===== config.mk =====
export PLATFORM = ihp-sg13g2
export DESIGN_NAME = fas_pipline5_flat
export DESIGN_NICKNAME = d
export VERILOG_FILES = /design/src/rtl/fas_pipline5_if.sv /design/src/rtl/fas_pipline5.sv /design/src/flat_wrapper.sv
export SDC_FILE = /design/constraint.sdc
export NUM_CORES = 1
export LEC_CHECK = 0
export ABC_CLOCK_PERIOD_IN_PS = 2200
export CAP_MARGIN = 40
export CORE_UTILIZATION = 67
export DETAILED_ROUTE_END_ITERATION = 7
export DONT_BUFFER_PORTS = 1
export GPL_TIMING_DRIVEN = 0
export PLACE_DENSITY = 0.83
export SYNTH_ARGS = -nofsm -noshare
export SYNTH_HDL_FRONTEND = slang
export SYNTH_SLANG_ARGS = --single-unit

===== constraint.sdc =====
create_clock -name clk -period 2.2 [get_ports clk]
set_input_delay 0.11 -clock clk [delete_from_list [all_inputs] [get_ports clk]]
set_output_delay 0.11 -clock clk [all_outputs]
set_load 0.02 [all_outputs]

===== src/rtl/fas_pipline5_if.sv =====
// Handshake bundle between the normaliser, the final pack stage and the consumer.
// The slave modport is the pack stage's view; master is the surrounding pipeline.
interface fas_pipline5_if;
    logic [32:0] x4;
    logic [8:0]  base_ei;
    logic        enable;
    logic        in_ready;
    logic [31:0] result;
    logic        flag_of;
    logic        flag_uf;
    logic        flag_zero;
    logic        out_valid;
    logic        out_ready;
    logic        drop_err;

    modport slave (
        input  x4, base_ei, enable, out_ready,
        output in_ready, result, flag_of, flag_uf, flag_zero, out_valid, drop_err
    );

    modport master (
        output x4, base_ei, enable, out_ready,
        input  in_ready, result, flag_of, flag_uf, flag_zero, out_valid, drop_err
    );
endinterface


===== src/rtl/fas_pipline5.sv =====
// Final float add/sub stage: packs sign/exponent/significand into an IEEE-754
// single, classifies overflow/underflow/zero, and buffers results in a small FIFO.
module fas_pipline5 #(
    parameter int DEPTH = 2,
    parameter int PTR_W = 1
) (
    input  logic           clk,
    input  logic           rst,
    fas_pipline5_if.slave  bus
);

    localparam logic [PTR_W:0] FULL_COUNT = (PTR_W+1)'(DEPTH);

    logic [8:0]  w_e;
    logic [31:0] w_s;
    logic        w_sign;
    logic [31:0] w_res;
    logic        w_of;
    logic        w_uf;
    logic        w_zero;
    logic [34:0] w_entry;

    assign w_e    = bus.base_ei;
    assign w_s    = bus.x4[31:0];
    assign w_sign = bus.x4[32];

    // Priority matters: exponents 384..511 are negative wraps from subtraction,
    // so they must be caught before the plain overflow range.
    always_comb begin
        w_res  = 32'h0;
        w_of   = 1'b0;
        w_uf   = 1'b0;
        w_zero = 1'b0;
        if (w_e[8] && (w_e >= 9'd384)) begin
            w_res  = {w_sign, 31'h0};
            w_uf   = 1'b1;
            w_zero = 1'b1;
        end else if (w_e >= 9'd255) begin
            w_res = {w_sign, 8'hFF, 23'h0};
            w_of  = 1'b1;
        end else if ((w_e == 9'd0) || !w_s[23]) begin
            w_res  = {w_sign, 31'h0};
            w_zero = 1'b1;
            w_uf   = (w_s != 32'h0);
        end else begin
            w_res = {w_sign, w_e[7:0], w_s[22:0]};
        end
    end

    assign w_entry = {w_res, w_of, w_uf, w_zero};

    logic [34:0]      r_mem [DEPTH];
    logic [PTR_W-1:0] r_wr_ptr;
    logic [PTR_W-1:0] r_rd_ptr;
    logic [PTR_W:0]   r_count;
    logic             r_drop_err;
    logic             w_in_ready;
    logic             w_out_valid;
    logic             w_push;
    logic             w_pop;
    logic [34:0]      w_head;

    assign w_in_ready  = (r_count != FULL_COUNT);
    assign w_out_valid = (r_count != '0);
    // No bypass when full: a pop in the same cycle does not free a slot for this enable.
    assign w_push      = bus.enable & w_in_ready;
    assign w_pop       = w_out_valid & bus.out_ready;

    genvar gi;
    generate
        for (gi = 0; gi < DEPTH; gi++) begin : g_entry
            always_ff @(posedge clk) begin
                if (w_push && (r_wr_ptr == PTR_W'(gi))) begin
                    r_mem[gi] <= w_entry;
                end
            end
        end
    endgenerate

    always_ff @(posedge clk) begin
        if (rst) begin
            r_wr_ptr   <= '0;
            r_rd_ptr   <= '0;
            r_count    <= '0;
            r_drop_err <= 1'b0;
        end else begin
            if (w_push) begin
                r_wr_ptr <= r_wr_ptr + PTR_W'(1);
            end
            if (w_pop) begin
                r_rd_ptr <= r_rd_ptr + PTR_W'(1);
            end
            case ({w_push, w_pop})
                2'b10:   r_count <= r_count + (PTR_W+1)'(1);
                2'b01:   r_count <= r_count - (PTR_W+1)'(1);
                default: r_count <= r_count;
            endcase
            if (bus.enable && !w_in_ready) begin
                r_drop_err <= 1'b1;
            end
        end
    end

    // Stale array contents are masked so an empty FIFO always presents zeros.
    assign w_head = w_out_valid ? r_mem[r_rd_ptr] : 35'h0;

    assign bus.result    = w_head[34:3];
    assign bus.flag_of   = w_head[2];
    assign bus.flag_uf   = w_head[1];
    assign bus.flag_zero = w_head[0];
    assign bus.out_valid = w_out_valid;
    assign bus.in_ready  = w_in_ready;
    assign bus.drop_err  = r_drop_err;

endmodule

===== src/flat_wrapper.sv =====
// flat-port wrapper written by rule: the top's interface ports become plain ports
module fas_pipline5_flat 
#(
    parameter int DEPTH = 2,
    parameter int PTR_W = 1
)
  (clk, rst, bus_x4, bus_base_ei, bus_enable, bus_out_ready, bus_in_ready, bus_result, bus_flag_of, bus_flag_uf, bus_flag_zero, bus_out_valid, bus_drop_err);
  fas_pipline5_if bus_i ();
  input  logic clk;
  input  logic rst;
  input wire logic [$bits(bus_i.x4)-1:0] bus_x4;
  input wire logic [$bits(bus_i.base_ei)-1:0] bus_base_ei;
  input wire logic [$bits(bus_i.enable)-1:0] bus_enable;
  input wire logic [$bits(bus_i.out_ready)-1:0] bus_out_ready;
  output wire logic [$bits(bus_i.in_ready)-1:0] bus_in_ready;
  output wire logic [$bits(bus_i.result)-1:0] bus_result;
  output wire logic [$bits(bus_i.flag_of)-1:0] bus_flag_of;
  output wire logic [$bits(bus_i.flag_uf)-1:0] bus_flag_uf;
  output wire logic [$bits(bus_i.flag_zero)-1:0] bus_flag_zero;
  output wire logic [$bits(bus_i.out_valid)-1:0] bus_out_valid;
  output wire logic [$bits(bus_i.drop_err)-1:0] bus_drop_err;
  assign bus_i.x4 = bus_x4;
  assign bus_i.base_ei = bus_base_ei;
  assign bus_i.enable = bus_enable;
  assign bus_i.out_ready = bus_out_ready;
  assign bus_in_ready = bus_i.in_ready;
  assign bus_result = bus_i.result;
  assign bus_flag_of = bus_i.flag_of;
  assign bus_flag_uf = bus_i.flag_uf;
  assign bus_flag_zero = bus_i.flag_zero;
  assign bus_out_valid = bus_i.out_valid;
  assign bus_drop_err = bus_i.drop_err;
  fas_pipline5 #(.DEPTH(DEPTH), .PTR_W(PTR_W)) u_core (.clk(clk), .rst(rst), .bus(bus_i));
endmodule

==> results of run 1 <==
[cells in the mapped netlist]
| library cell | count |
|---|---|
| a21oi_1 | 40 |
| dfrbpq_1 | 76 |
| inv_1 | 5 |
| and3_1 | 2 |
| buf_1 | 12 |
| or4_1 | 1 |
| nor4_1 | 8 |
| nand3b_1 | 1 |
| nand3_1 | 38 |
| xor2_1 | 1 |
| and4_1 | 3 |
| nand2_2 | 1 |
| buf_2 | 16 |
| o21ai_1 | 58 |
| nand2_1 | 90 |
| nor3_2 | 1 |
| a221oi_1 | 3 |
| nor2b_1 | 1 |
| nand4_1 | 2 |
| nor4_2 | 1 |
| tiehi | 1 |
| nor2_2 | 1 |
| a21o_1 | 4 |
| nor2b_2 | 1 |
| mux2_1 | 14 |
| a21oi_2 | 1 |
| and2_1 | 6 |
| inv_2 | 1 |
| nand2b_1 | 39 |
| nor2_1 | 4 |
| buf_4 | 4 |
| nor3_1 | 3 |
[final timing paths]
path | slack [ns] | cells after the start | startpoint | endpoint
min | 0.03 | 3 | bus_x4[8] | u_core.r_mem[0][1]
max | 0.66 | 5 | u_core.r_count[1] | bus_result[30]
max reg2reg | 0.74 | 8 | u_core.r_count[1] | u_core.r_mem[0][11]
min reg2reg | 0.29 | 2 | u_core.r_mem[1][22] | u_core.r_mem[1][22]
[worst max-delay path: stages, from the launching register on]
cell and delay, ns:
dfrbpq_1 0.21, nor2_1 0.14, buf_1 0.22, buf_1 0.16, buf_1 0.20, a21oi_1 0.17
[cell families after synthesis]
| kind of cell | count (synthesis) |
|---|---|
| mux | 14 |
| compound gates | 106 |
| buf+inv | 38 |
| other cells | 1 |
| xor+xnor | 1 |
| flops | 76 |
| simple gates | 203 |
[layer usage]
layer   share of wire  GRT usage
Metal5         0.0020          0
Metal3           0.39      0.170
Metal2           0.51      0.343
Metal4          0.099    0.00756
[power breakdown]
group	internal (uW)	switching (uW)	total, uW
sequential	2100	61.4	2160
clock	553	355	908
combinational	167	232	399
total	2820	649	3470
[layout make-up]
type / instances / area share
Tie cell: 76 / 0.0634
Sequential cell: 76 / 0.428
Buffer: 32 / 0.0333
Clock buffer: 17 / 0.0450
Multi-Input combinational cell: 324 / 0.346
Clock inverter: 4 / 0.00250
Inverter: 6 / 0.00396
Timing Repair Buffer: 57 / 0.0777
[metrics by stage]
stage,cell area (um^2),worst slack [ns],instances,total power (uW)
floorplan,7620,1.17,514,2430
global placement,7620,0.985,514,2490
detailed placement,7820,0.777,542,2540
CTS,8710,0.613,592,3470
global route,8710,0.524,592,3580
finish,8710,0.659,592,3470
[registers in the layout (all words and copies together), names as in the netlist, named ones only]
name                 flops
u_core.bus.drop_err      1
u_core.r_wr_ptr          1
u_core.r_mem            70
u_core.r_count           2
u_core.r_rd_ptr          1
[timing repair]
item                       4_1_cts  5_1_grt
hold buffers                    29        0
hold endpoints to repair        58        0
setup endpoints to repair        0        0
==> summary.txt, run 1 <==
Drt
  – Routed len/inst: 28.4 um
  – DRT iter0 DRCs: 362
  – Routed vias/inst: 6.22
  – Metal2 WL: 8530 um
  – # DRC: 0
  – Total iterations of the first detailed-routing run: 4
  – Metal3 WL post-DR: 6610 um
  – Post-route ant nets: 0
  – Metal4 Routed Length: 1660 um
  – WL final: 16800 um
  – Vias: 3685

Cells and area
  – Filler cell count: 359
  – Area delta synth->final: 23.1%
  – Area of the multi-input gates: 3020 um^2
  – Commonest non-fill, non-tap cells in the layout: nand2_1 (90), dfrbpq_1 (76), tiehi (76), o21ai_1 (58)
  – Ratio of cells with drive above 1 in the final layout: 0.0743
  – Commonest non-fill, non-tap cell in the layout: nand2_1
  – Util after Layout: 0.866
  – Antenna cells: 0
  – Register Area: 3720 um^2
  – Final-stage net count: 636

Die
  – Core box area: 10000 um^2
  – DIE HEIGHT: 138 um
  – Tap cells: 0
  – I/O pin total: 84
  – Rows: 26
  – Initial core utilization: 0.704
  – Die Area: 19000 um^2
  – Die width: 138 um

CTS
  – TritonCTS Buffers: 17
  – Root cell of the clock tree: buf_4
  – Cts repair resizes: 0
  – Post-CTS setup buffers: 0
  – Clk buf depth: 2
  – CTS Sinks: 76
  – Clock transition at path regs: 0.03 ns
  – H-Tree Depth: 4
  – Worst skew pair latency: 0.33 ns
  – CTS tree: built

STA
  – Max-slew headroom: 0.875
  – Fmax: 649 MHz
  – Period utilization: 0.700
  – RSZ-0062 raised after global routing: no
  – Final setup violation count: 0
  – Worst slew pin tran: 0.314 ns
  – Setup TNS: 0 ns
  – Final Hold Vio Count: 0
  – Fin. max-slew vios: 0
  – Hold Slack: 0.0332 ns
  – Max-fanout violation count: 1
  – Clock skew: 0.00546 ns
  – Tmin final: 1.54 ns

Synth
  – Mapped Area: 7070 um^2
  – Cell taking the most area after synthesis: dfrbpq_1
  – Simple-Gate Fraction of Synth Area: 0.247
  – Mapped Avg Cell Area: 16.1 um^2
  – Mux share of post-synthesis cell area: 0.0359
  – Cells after synthesis: 439
  – Largest family of logic cells by synthesized area: simple AND/OR/NAND/NOR gates
  – Count of different cell masters after synthesis: 32
  – Xor/xnor share of the synthesized area: 0.00205
  – Top post-synthesis cells by area: dfrbpq_1 (53%), nand2_1 (9.2%), o21ai_1 (7.4%)
  – Yosys reg bits: 76
  – Yosys warns: 1
  – Post-synth top area share: 0.527
  – Seq/Total Area, Yosys: 0.527
  – Complex-gate fraction of the synthesized area: 0.141

Placed design
  – IO Port Bufs: 0
  – GP Congestion: 0.530
  – HPWL after DPL: 12200 um

Setup path
  – Worst EP required: 2.09 ns
  – Crit path kind: register to output port
  – Startpoint types: register
  – Worst setup EP type: output port
  – Crit path arrival time: 1.43 ns
  – Max FO, Critical Path: 8

GRT
  – Remaining Overflow, GRT: 0
  – GRT Overall Usage: 0.124
  – Largest net degree at the start of global routing: 17
  – Vias in the first global route: 3626
  – Initial antenna violation count: 0
  – First-pass GRT wire length: 26100 um

Run
  – Max_cap viols: 0

Outcome
  – Status: complete, but fails checks
  – Failing checks: max-fanout violations

Power and ir drop
  – Leak pwr: 0.141 uW
  – PD cells: 399 nW/um^2
  – Max IR drop VDD: 10300 uV

Min path
  – Hold Crit Class: input port to register
Note: power is estimated with default switching activity, not from simulation.
==> run 2: changes to the inputs <==
ABC_AREA = 1   (was not set)
ABC_CLOCK_PERIOD_IN_PS = 1600   (was 2200)
CORE_UTILIZATION = 62   (was 67)
PLACE_DENSITY = 0.78   (was 0.83)
clock period = 1.6 ns   (was 2.2 ns; I/O delays follow)
==> summary.txt, run 2 <==
Outcome
  – Status: complete, but fails checks
  – Failing checks: max-fanout violations

Setup path
  – Worst setup EP type: output port
  – Max stage delay on crit path: 0.22 ns (about the same)
  – Max FO, Critical Path: 8 (unchanged)
  – Crit path arrival time: 1.35 ns (-0.08 ns)
  – Crit path kind: register to output port
  – Critical-path cell list: buf_1 -> buf_1 -> buf_1 -> o21ai_1 -> a21oi_1
  – Startpoint types: register
  – Crit path top cell by count: buf_1
  – Worst path slowest cell: a21oi_1
  – Worst EP required: 1.52 ns (-0.57 ns)

Drt
  – Vias: 3726 (+1.1%)
  – Metal2 WL: 8830 um (+3.5%)
  – WL final: 16300 um (-3.1%)
  – Metal3 WL post-DR: 6460 um (-2.2%)
  – # DRC: 0 (unchanged)
  – Routed len/inst: 25.0 um (-12%)
  – Post-route ant nets: 0 (unchanged)
  – DRT iter0 DRCs: 280 (-23%)
  – Total iterations of the first detailed-routing run: 5 (+1)
  – Routed vias/inst: 5.71 (-8.2%)
  – Metal4 Routed Length: 1020 um (-38%)

CTS
  – Clk buf depth: 2 (unchanged)
  – Clock transition at path regs: 0.03 ns (about the same)
  – CTS Sinks: 76 (unchanged)
  – CTS tree: built
  – TritonCTS Buffers: 17 (unchanged)
  – Post-CTS setup buffers: 0 (unchanged)
  – Worst skew pair latency: 0.34 ns (about the same)
  – H-Tree Depth: 4 (unchanged)
  – Root cell of the clock tree: buf_4

Run
  – Max_cap viols: 0 (unchanged)

Die
  – DIE HEIGHT: 142 um (+3.2%)
  – I/O pin total: 84 (unchanged)
  – Initial core utilization: 0.655 (-0.0489)
  – Core box area: 10900 um^2 (+8.2%)
  – Rows: 27 (+3.8%)
  – Die Area: 20200 um^2 (+6.6%)
  – Die width: 142 um (+3.2%)
  – Tap cells: 0 (unchanged)

STA
  – Setup WS post-layout: 0.168 ns (-0.491 ns)
  – Hold Slack: 0.0215 ns (-0.0118 ns)
  – Tmin final: 1.43 ns
  – Max-slew headroom: 0.860 (-0.0144)
  – Max-fanout violation count: 1 (unchanged)
  – Final setup violation count: 0 (unchanged)
  – Final Hold Vio Count: 0 (unchanged)
  – Clock skew: 0.00581 ns (+0.000351 ns)
  – Worst slew pin tran: 0.350 ns (+0.0362 ns)
  – Period utilization: 0.895
  – RSZ-0062 raised after global routing: no
  – Fin. max-slew vios: 0 (unchanged)
  – Fmax: 698 MHz
  – Setup TNS: 0 ns (unchanged)

Synth
  – Yosys reg bits: 76 (unchanged)
  – Top post-synthesis cells by area: dfrbpq_1 (52%), a21oi_1 (11%), nor2_1 (7.9%)
  – Seq/Total Area, Yosys: 0.523 (-0.00376)
  – Post-synth top area share: 0.523 (-0.00376)
  – Yosys warns: 1 (unchanged)
  – Most numerous cell in the Yosys netlist: a21oi_1
  – Mapped Avg Cell Area: 14.6 um^2 (-9.2%)
  – Count of different cell masters after synthesis: 22 (-31%)
  – Cell taking the most area after synthesis: dfrbpq_1
  – Mapped Area: 7120 um^2 (+0.72%)
  – Cells after synthesis: 487 (+11%)
  – Post-synth top cells: a21oi_1 (90), nor2_1 (78), dfrbpq_1 (76)
  – Ys flop type: dfrbpq_1

GRT
  – GRT Overall Usage: 0.116 (-0.00859)
  – Remaining Overflow, GRT: 0 (unchanged)
  – Largest net degree at the start of global routing: 17 (unchanged)
  – Initial antenna violation count: 0 (unchanged)
  – Vias in the first global route: 3799 (+4.8%)
  – First-pass GRT wire length: 25700 um (-1.6%)

Cells and area
  – Filler cell count: 447 (+25%)
  – Number of flip-flops in the largest register: 70 (unchanged)
  – Fin area: 9040 um^2 (+3.9%)
  – Area delta synth->final: 27.0%
  – Largest registers: u_core.r_mem (70), u_core.r_count (2)
  – Commonest non-fill, non-tap cells in the layout: nor2_1 (78), dfrbpq_1 (76), tiehi (76), a21oi_1 (70), nand2_1 (56)
  – Register with the most flip-flops: u_core.r_mem
  – Final-stage net count: 696 (+9.4%)
  – Commonest non-fill, non-tap cell in the layout: nor2_1
  – Register Area: 3720 um^2 (unchanged)
  – Area of the multi-input gates: 2870 um^2 (-4.7%)
  – Util after Layout: 0.831 (-0.0350)
  – Ratio of cells with drive above 1 in the final layout: 0.109 (+0.0346)
  – Antenna cells: 0 (unchanged)

Placed design
  – Post-Place Cell Area: 7890 um^2 (+0.93%)
  – Pre-CTS WS: 0.175 ns (-0.602 ns)
  – GP Congestion: 0.502 (-5.4%)
  – HPWL after DPL: 12100 um (-0.63%)
  – IO Port Bufs: 0 (unchanged)

Power and ir drop
  – PD cells: 583 nW/um^2 (+46%)
  – Leak pwr: 0.173 uW (+22%)
  – Max IR drop VDD: 6120 uV (-41%)

Min path
  – Hold Crit Class: input port to register
## run 2: changes by cell type in the layout (fill, tap and decap cells not counted), moves of 19 or more
cell,change
nand2_1,-34
nand2b_1,-37
nor2_1,+74
inv_1,+44
a21oi_2,+19
a21oi_1,+30
o21ai_1,-19
## run 2: layout make-up
class	count	share of cell area
Timing Repair Buffer	69	0.0941
Multi-Input combinational cell	327	0.318
Sequential cell	76	0.412
Clock inverter	4	0.00241
Clock buffer	17	0.0433
Inverter	52	0.0319
Tie cell	76	0.0610
Buffer	31	0.0375
## run 2: power by group
part | internal, uW | switching, uW | total, uW
Sequential | 3040 | 129 | 3170
Clock | 761 | 500 | 1260
Combinational | 294 | 547 | 841
## run 2: logic make-up after synthesis
group	count (synthesis)	share of synthesized area
flip-flops	76	0.523
other	1	0.00102
AO/OA/AOI/OAI	130	0.166
AND/OR/NAND/NOR	195	0.217
multiplexers	1	0.00255
XOR/XNOR	1	0.00204
buffers and inverters	83	0.0879
## run 2: routing by layer
metal,part of all wire,global-route usage,vias to the layer above
Metal3,0.40,0.158,143
Metal2,0.54,0.315,1682
Metal1,-,-,1899
Metal4,0.063,0.00877,2
Metal5,0.00012,0,-
## run 2: critical path: cells and delay by family, from the launching register on
kind / cells / cell delay [ns]
flip-flops: 1 / 0.17
buffers and inverters: 3 / 0.52
AO/OA/AOI/OAI: 2 / 0.32
## run 2: worst paths after layout
check / startpoint / to / slack [ns] / depth (start not counted)
setup / recovery: register / bus_result[4] / 0.17 / 5
hold / removal: bus_base_ei[7] / u_core.r_mem[0][33] / 0.02 / 4
setup reg to reg: u_core.r_count[0] / u_core.r_mem[1][33] / 0.23 / 9
hold reg to reg: u_core.r_rd_ptr / u_core.r_rd_ptr / 0.29 / 1
## run 2: metrics by stage
stage               std cells  power (uW)
global placement          562        3850
global route              652        5490
detailed placement        593        3920
floorplan                 562        3690
CTS                       652        5240
finish                    652        5270
## run 2: timing repair
action | in CTS | in global routing
endpoints found under the hold margin | 69 | 0
hold buffers | 38 | 0
endpoints found under the setup margin | 7 | 23
resized for setup | 1 | 23
gates cloned | 0 | 0
==> run 3: changes to the inputs <==
CORE_ASPECT_RATIO = 1.25   (was not set)
==> summary.txt, run 3 (synthesis gave the netlist of run 2 again) <==
Cells and area
  – Register with the most flip-flops: u_core.r_mem
  – Number of flip-flops in the largest register: 70 (unchanged)
  – Commonest non-fill, non-tap cell in the layout: a21oi_1
  – Commonest non-fill, non-tap cells in the layout: a21oi_1 (84), nor2_1 (78), dfrbpq_1 (76), tiehi (76), nand2_1 (56)
  – Ratio of cells with drive above 1 in the final layout: 0.0859 (-0.0230)
  – Largest registers: u_core.r_mem (70), u_core.r_count (2)
  – Area delta synth->final: 25.9%
  – Fin cells: 652 (unchanged)
  – Final-stage net count: 696 (unchanged)
  – Fin area: 8960 um^2 (-0.86%)
  – Antenna cells: 0 (unchanged)

Die
  – I/O pin total: 84 (unchanged)
  – Core box area: 11200 um^2 (+2.9%)
  – Die Area: 20300 um^2 (+0.23%)
  – Rows: 31 (+15%)
  – Tap cells: 0 (unchanged)
  – DIE HEIGHT: 155 um (+8.9%)
  – Die width: 131 um (-8.0%)
  – Initial core utilization: 0.636 (-0.0186)

Setup path
  – Max FO, Critical Path: 8 (unchanged)
  – Crit path arrival time: 1.40 ns (+0.05 ns)
  – Startpoint types: register
  – Worst setup EP type: output port
  – Crit path kind: register to output port
  – Worst EP required: 1.52 ns (about the same)

STA
  – Period utilization: 0.927 (+0.0317)
  – Tmin final: 1.48 ns (+0.0507 ns)
  – Fin. max-slew vios: 0 (unchanged)
  – Final setup violation count: 0 (unchanged)
  – Fmax: 675 MHz (-3.4%)
  – Clock skew: 0.00237 ns (-0.00344 ns)
  – Max-fanout violation count: 1 (unchanged)
  – Worst slew pin tran: 0.341 ns (-0.00914 ns)
  – Max-slew headroom: 0.864 (+0.00364)
  – Final Hold Vio Count: 0 (unchanged)

Power and ir drop
  – Leak pwr: 0.195 uW (+13%)
  – Sw frac: 0.218 (-0.00539)
  – Max IR drop VDD: 5940 uV (-3.0%)
  – Seq pwr share: 0.605 (+0.004)
  – Overall power: 5230 uW (-0.84%)
  – Internal Power: 4090 uW (-0.15%)
  – P_sw: 1140 uW (-3.2%)
  – PD cells: 583 nW/um^2 (about the same)
  – Comb pwr share: 0.156 (-0.003)
  – Clk pwr share: 0.239 (about the same)

Placed design
  – GP Congestion: 0.498 (-0.70%)
  – Placed cells: 593 (unchanged)
  – Post-Place Cell Area: 7890 um^2 (unchanged)
  – HPWL after DPL: 12200 um (+0.68%)
  – IO Port Bufs: 0 (unchanged)

GRT
  – Largest net degree at the start of global routing: 17 (unchanged)
  – First-pass GRT wire length: 25100 um (-2.4%)
  – Initial antenna violation count: 0 (unchanged)
  – Remaining Overflow, GRT: 0 (unchanged)
  – GRT Overall Usage: 0.113 (-0.00275)
  – Vias in the first global route: 3747 (-1.4%)

Drt
  – Top Layer Used: Metal5
  – WL final: 16000 um (-1.9%)
  – DRT iter0 DRCs: 345 (+23%)
  – Routed vias/inst: 5.75 (+0.67%)
  – Vias: 3751 (+0.67%)
  – Post-route ant nets: 0 (unchanged)
  – Metal4 Routed Length: 1160 um (+13%)
  – Total iterations of the first detailed-routing run: 4 (-1)
  – Metal2 WL: 8850 um (+0.27%)
  – # DRC: 0 (unchanged)
  – Routed len/inst: 24.5 um (-1.9%)
  – Metal3 WL post-DR: 5960 um (-7.8%)

Outcome
  – Failing checks: max-fanout violations
  – Status: complete, but fails checks

CTS
  – Root cell of the clock tree: buf_4
  – CTS tree: built
  – TritonCTS Buffers: 17 (unchanged)
  – Worst skew pair latency: 0.33 ns (about the same)
  – H-Tree Depth: 4 (unchanged)
  – Clock transition at path regs: 0.03 ns (about the same)
  – CTS Sinks: 76 (unchanged)
  – Clk buf depth: 2 (unchanged)

Run
  – Max_cap viols: 0 (unchanged)

Min path
  – Hold Crit Class: input port to register
run 3: cell types whose count changed in the layout (fill, tap and decap cells not counted):
cell / previous run / this run
inv_1: 53 / 54
a21oi_2: 20 / 6
a21oi_1: 70 / 84
inv_2: 3 / 2
run 3: repair_timing:
action / 4_1_cts / 5_1_grt
endpoints found under the hold margin: 70 / 0
setup endpoints to repair: 5 / 17
gates resized for setup: 1 / 8
setup buffers: 0 / 0
hold buffers: 38 / 0
run 3: per-stage QoR:
| stage | setup WS [ns] | TNS (ns) | hold slack (ns) | util |
|---|---|---|---|---|
| final | 0.118 | 0 | 0.0161 | 0.801 |
| after global routing | -0.0125 | -0.0125 | 0.0129 | 0.801 |
| after CTS | 0.0286 | 0 | 0.00227 | 0.798 |
| after detailed placement | 0.192 | 0 | 0.139 | 0.705 |
| after global placement | 0.444 | 0 | 0.136 | 0.685 |
| after floorplan | 0.608 | 0 | 0.133 | - |
run 3: cell type report:
| class | count | area [um^2] |
|---|---|---|
| plain buffers | 31 | 339 |
| clock buffers | 17 | 392 |
| clock inverters | 4 | 21.8 |
| fillers | 479 | 2230 |
| inverters | 52 | 287 |
| multi-input cells | 327 | 2800 |
| flip-flops and latches | 76 | 3720 |
| tie cells | 76 | 552 |
| repair buffers | 69 | 851 |
run 3: final timing paths:
| path | startpoint | to | slack (ns) | cells past startpoint |
|---|---|---|---|---|
| min reg2reg | u_core.r_rd_ptr | register | 0.29 | 1 |
| max reg2reg | u_core.r_count[0] | u_core.r_mem[1][15] | 0.17 | 9 |
| min | bus_base_ei[5] | u_core.r_mem[0][2] | 0.02 | 6 |
| max | u_core.r_count[0] | bus_result[29] | 0.12 | 6 |
run 3: metal layers:
metal | up-vias | GRT usage
Metal5 | - | 0
Metal4 | 4 | 0.00945
Metal3 | 137 | 0.147
Metal2 | 1709 | 0.321
Metal1 | 1901 | -
run 3: critical path: stages (launching register included):
cell and delay (ns):
dfrbpq_1 0.24, nor2_1 0.07, inv_1 0.15, buf_1 0.15
buf_2 0.18, o21ai_1 0.08, a21oi_1 0.20
run 3: power groups by stage:
stage	clock network, uW	logic [uW]	registers, uW
floorplan	0	542	3150
global placement	0	671	3170
detailed placement	0	730	3190
CTS	1270	796	3160
global route	1350	917	3190
finish	1250	814	3160
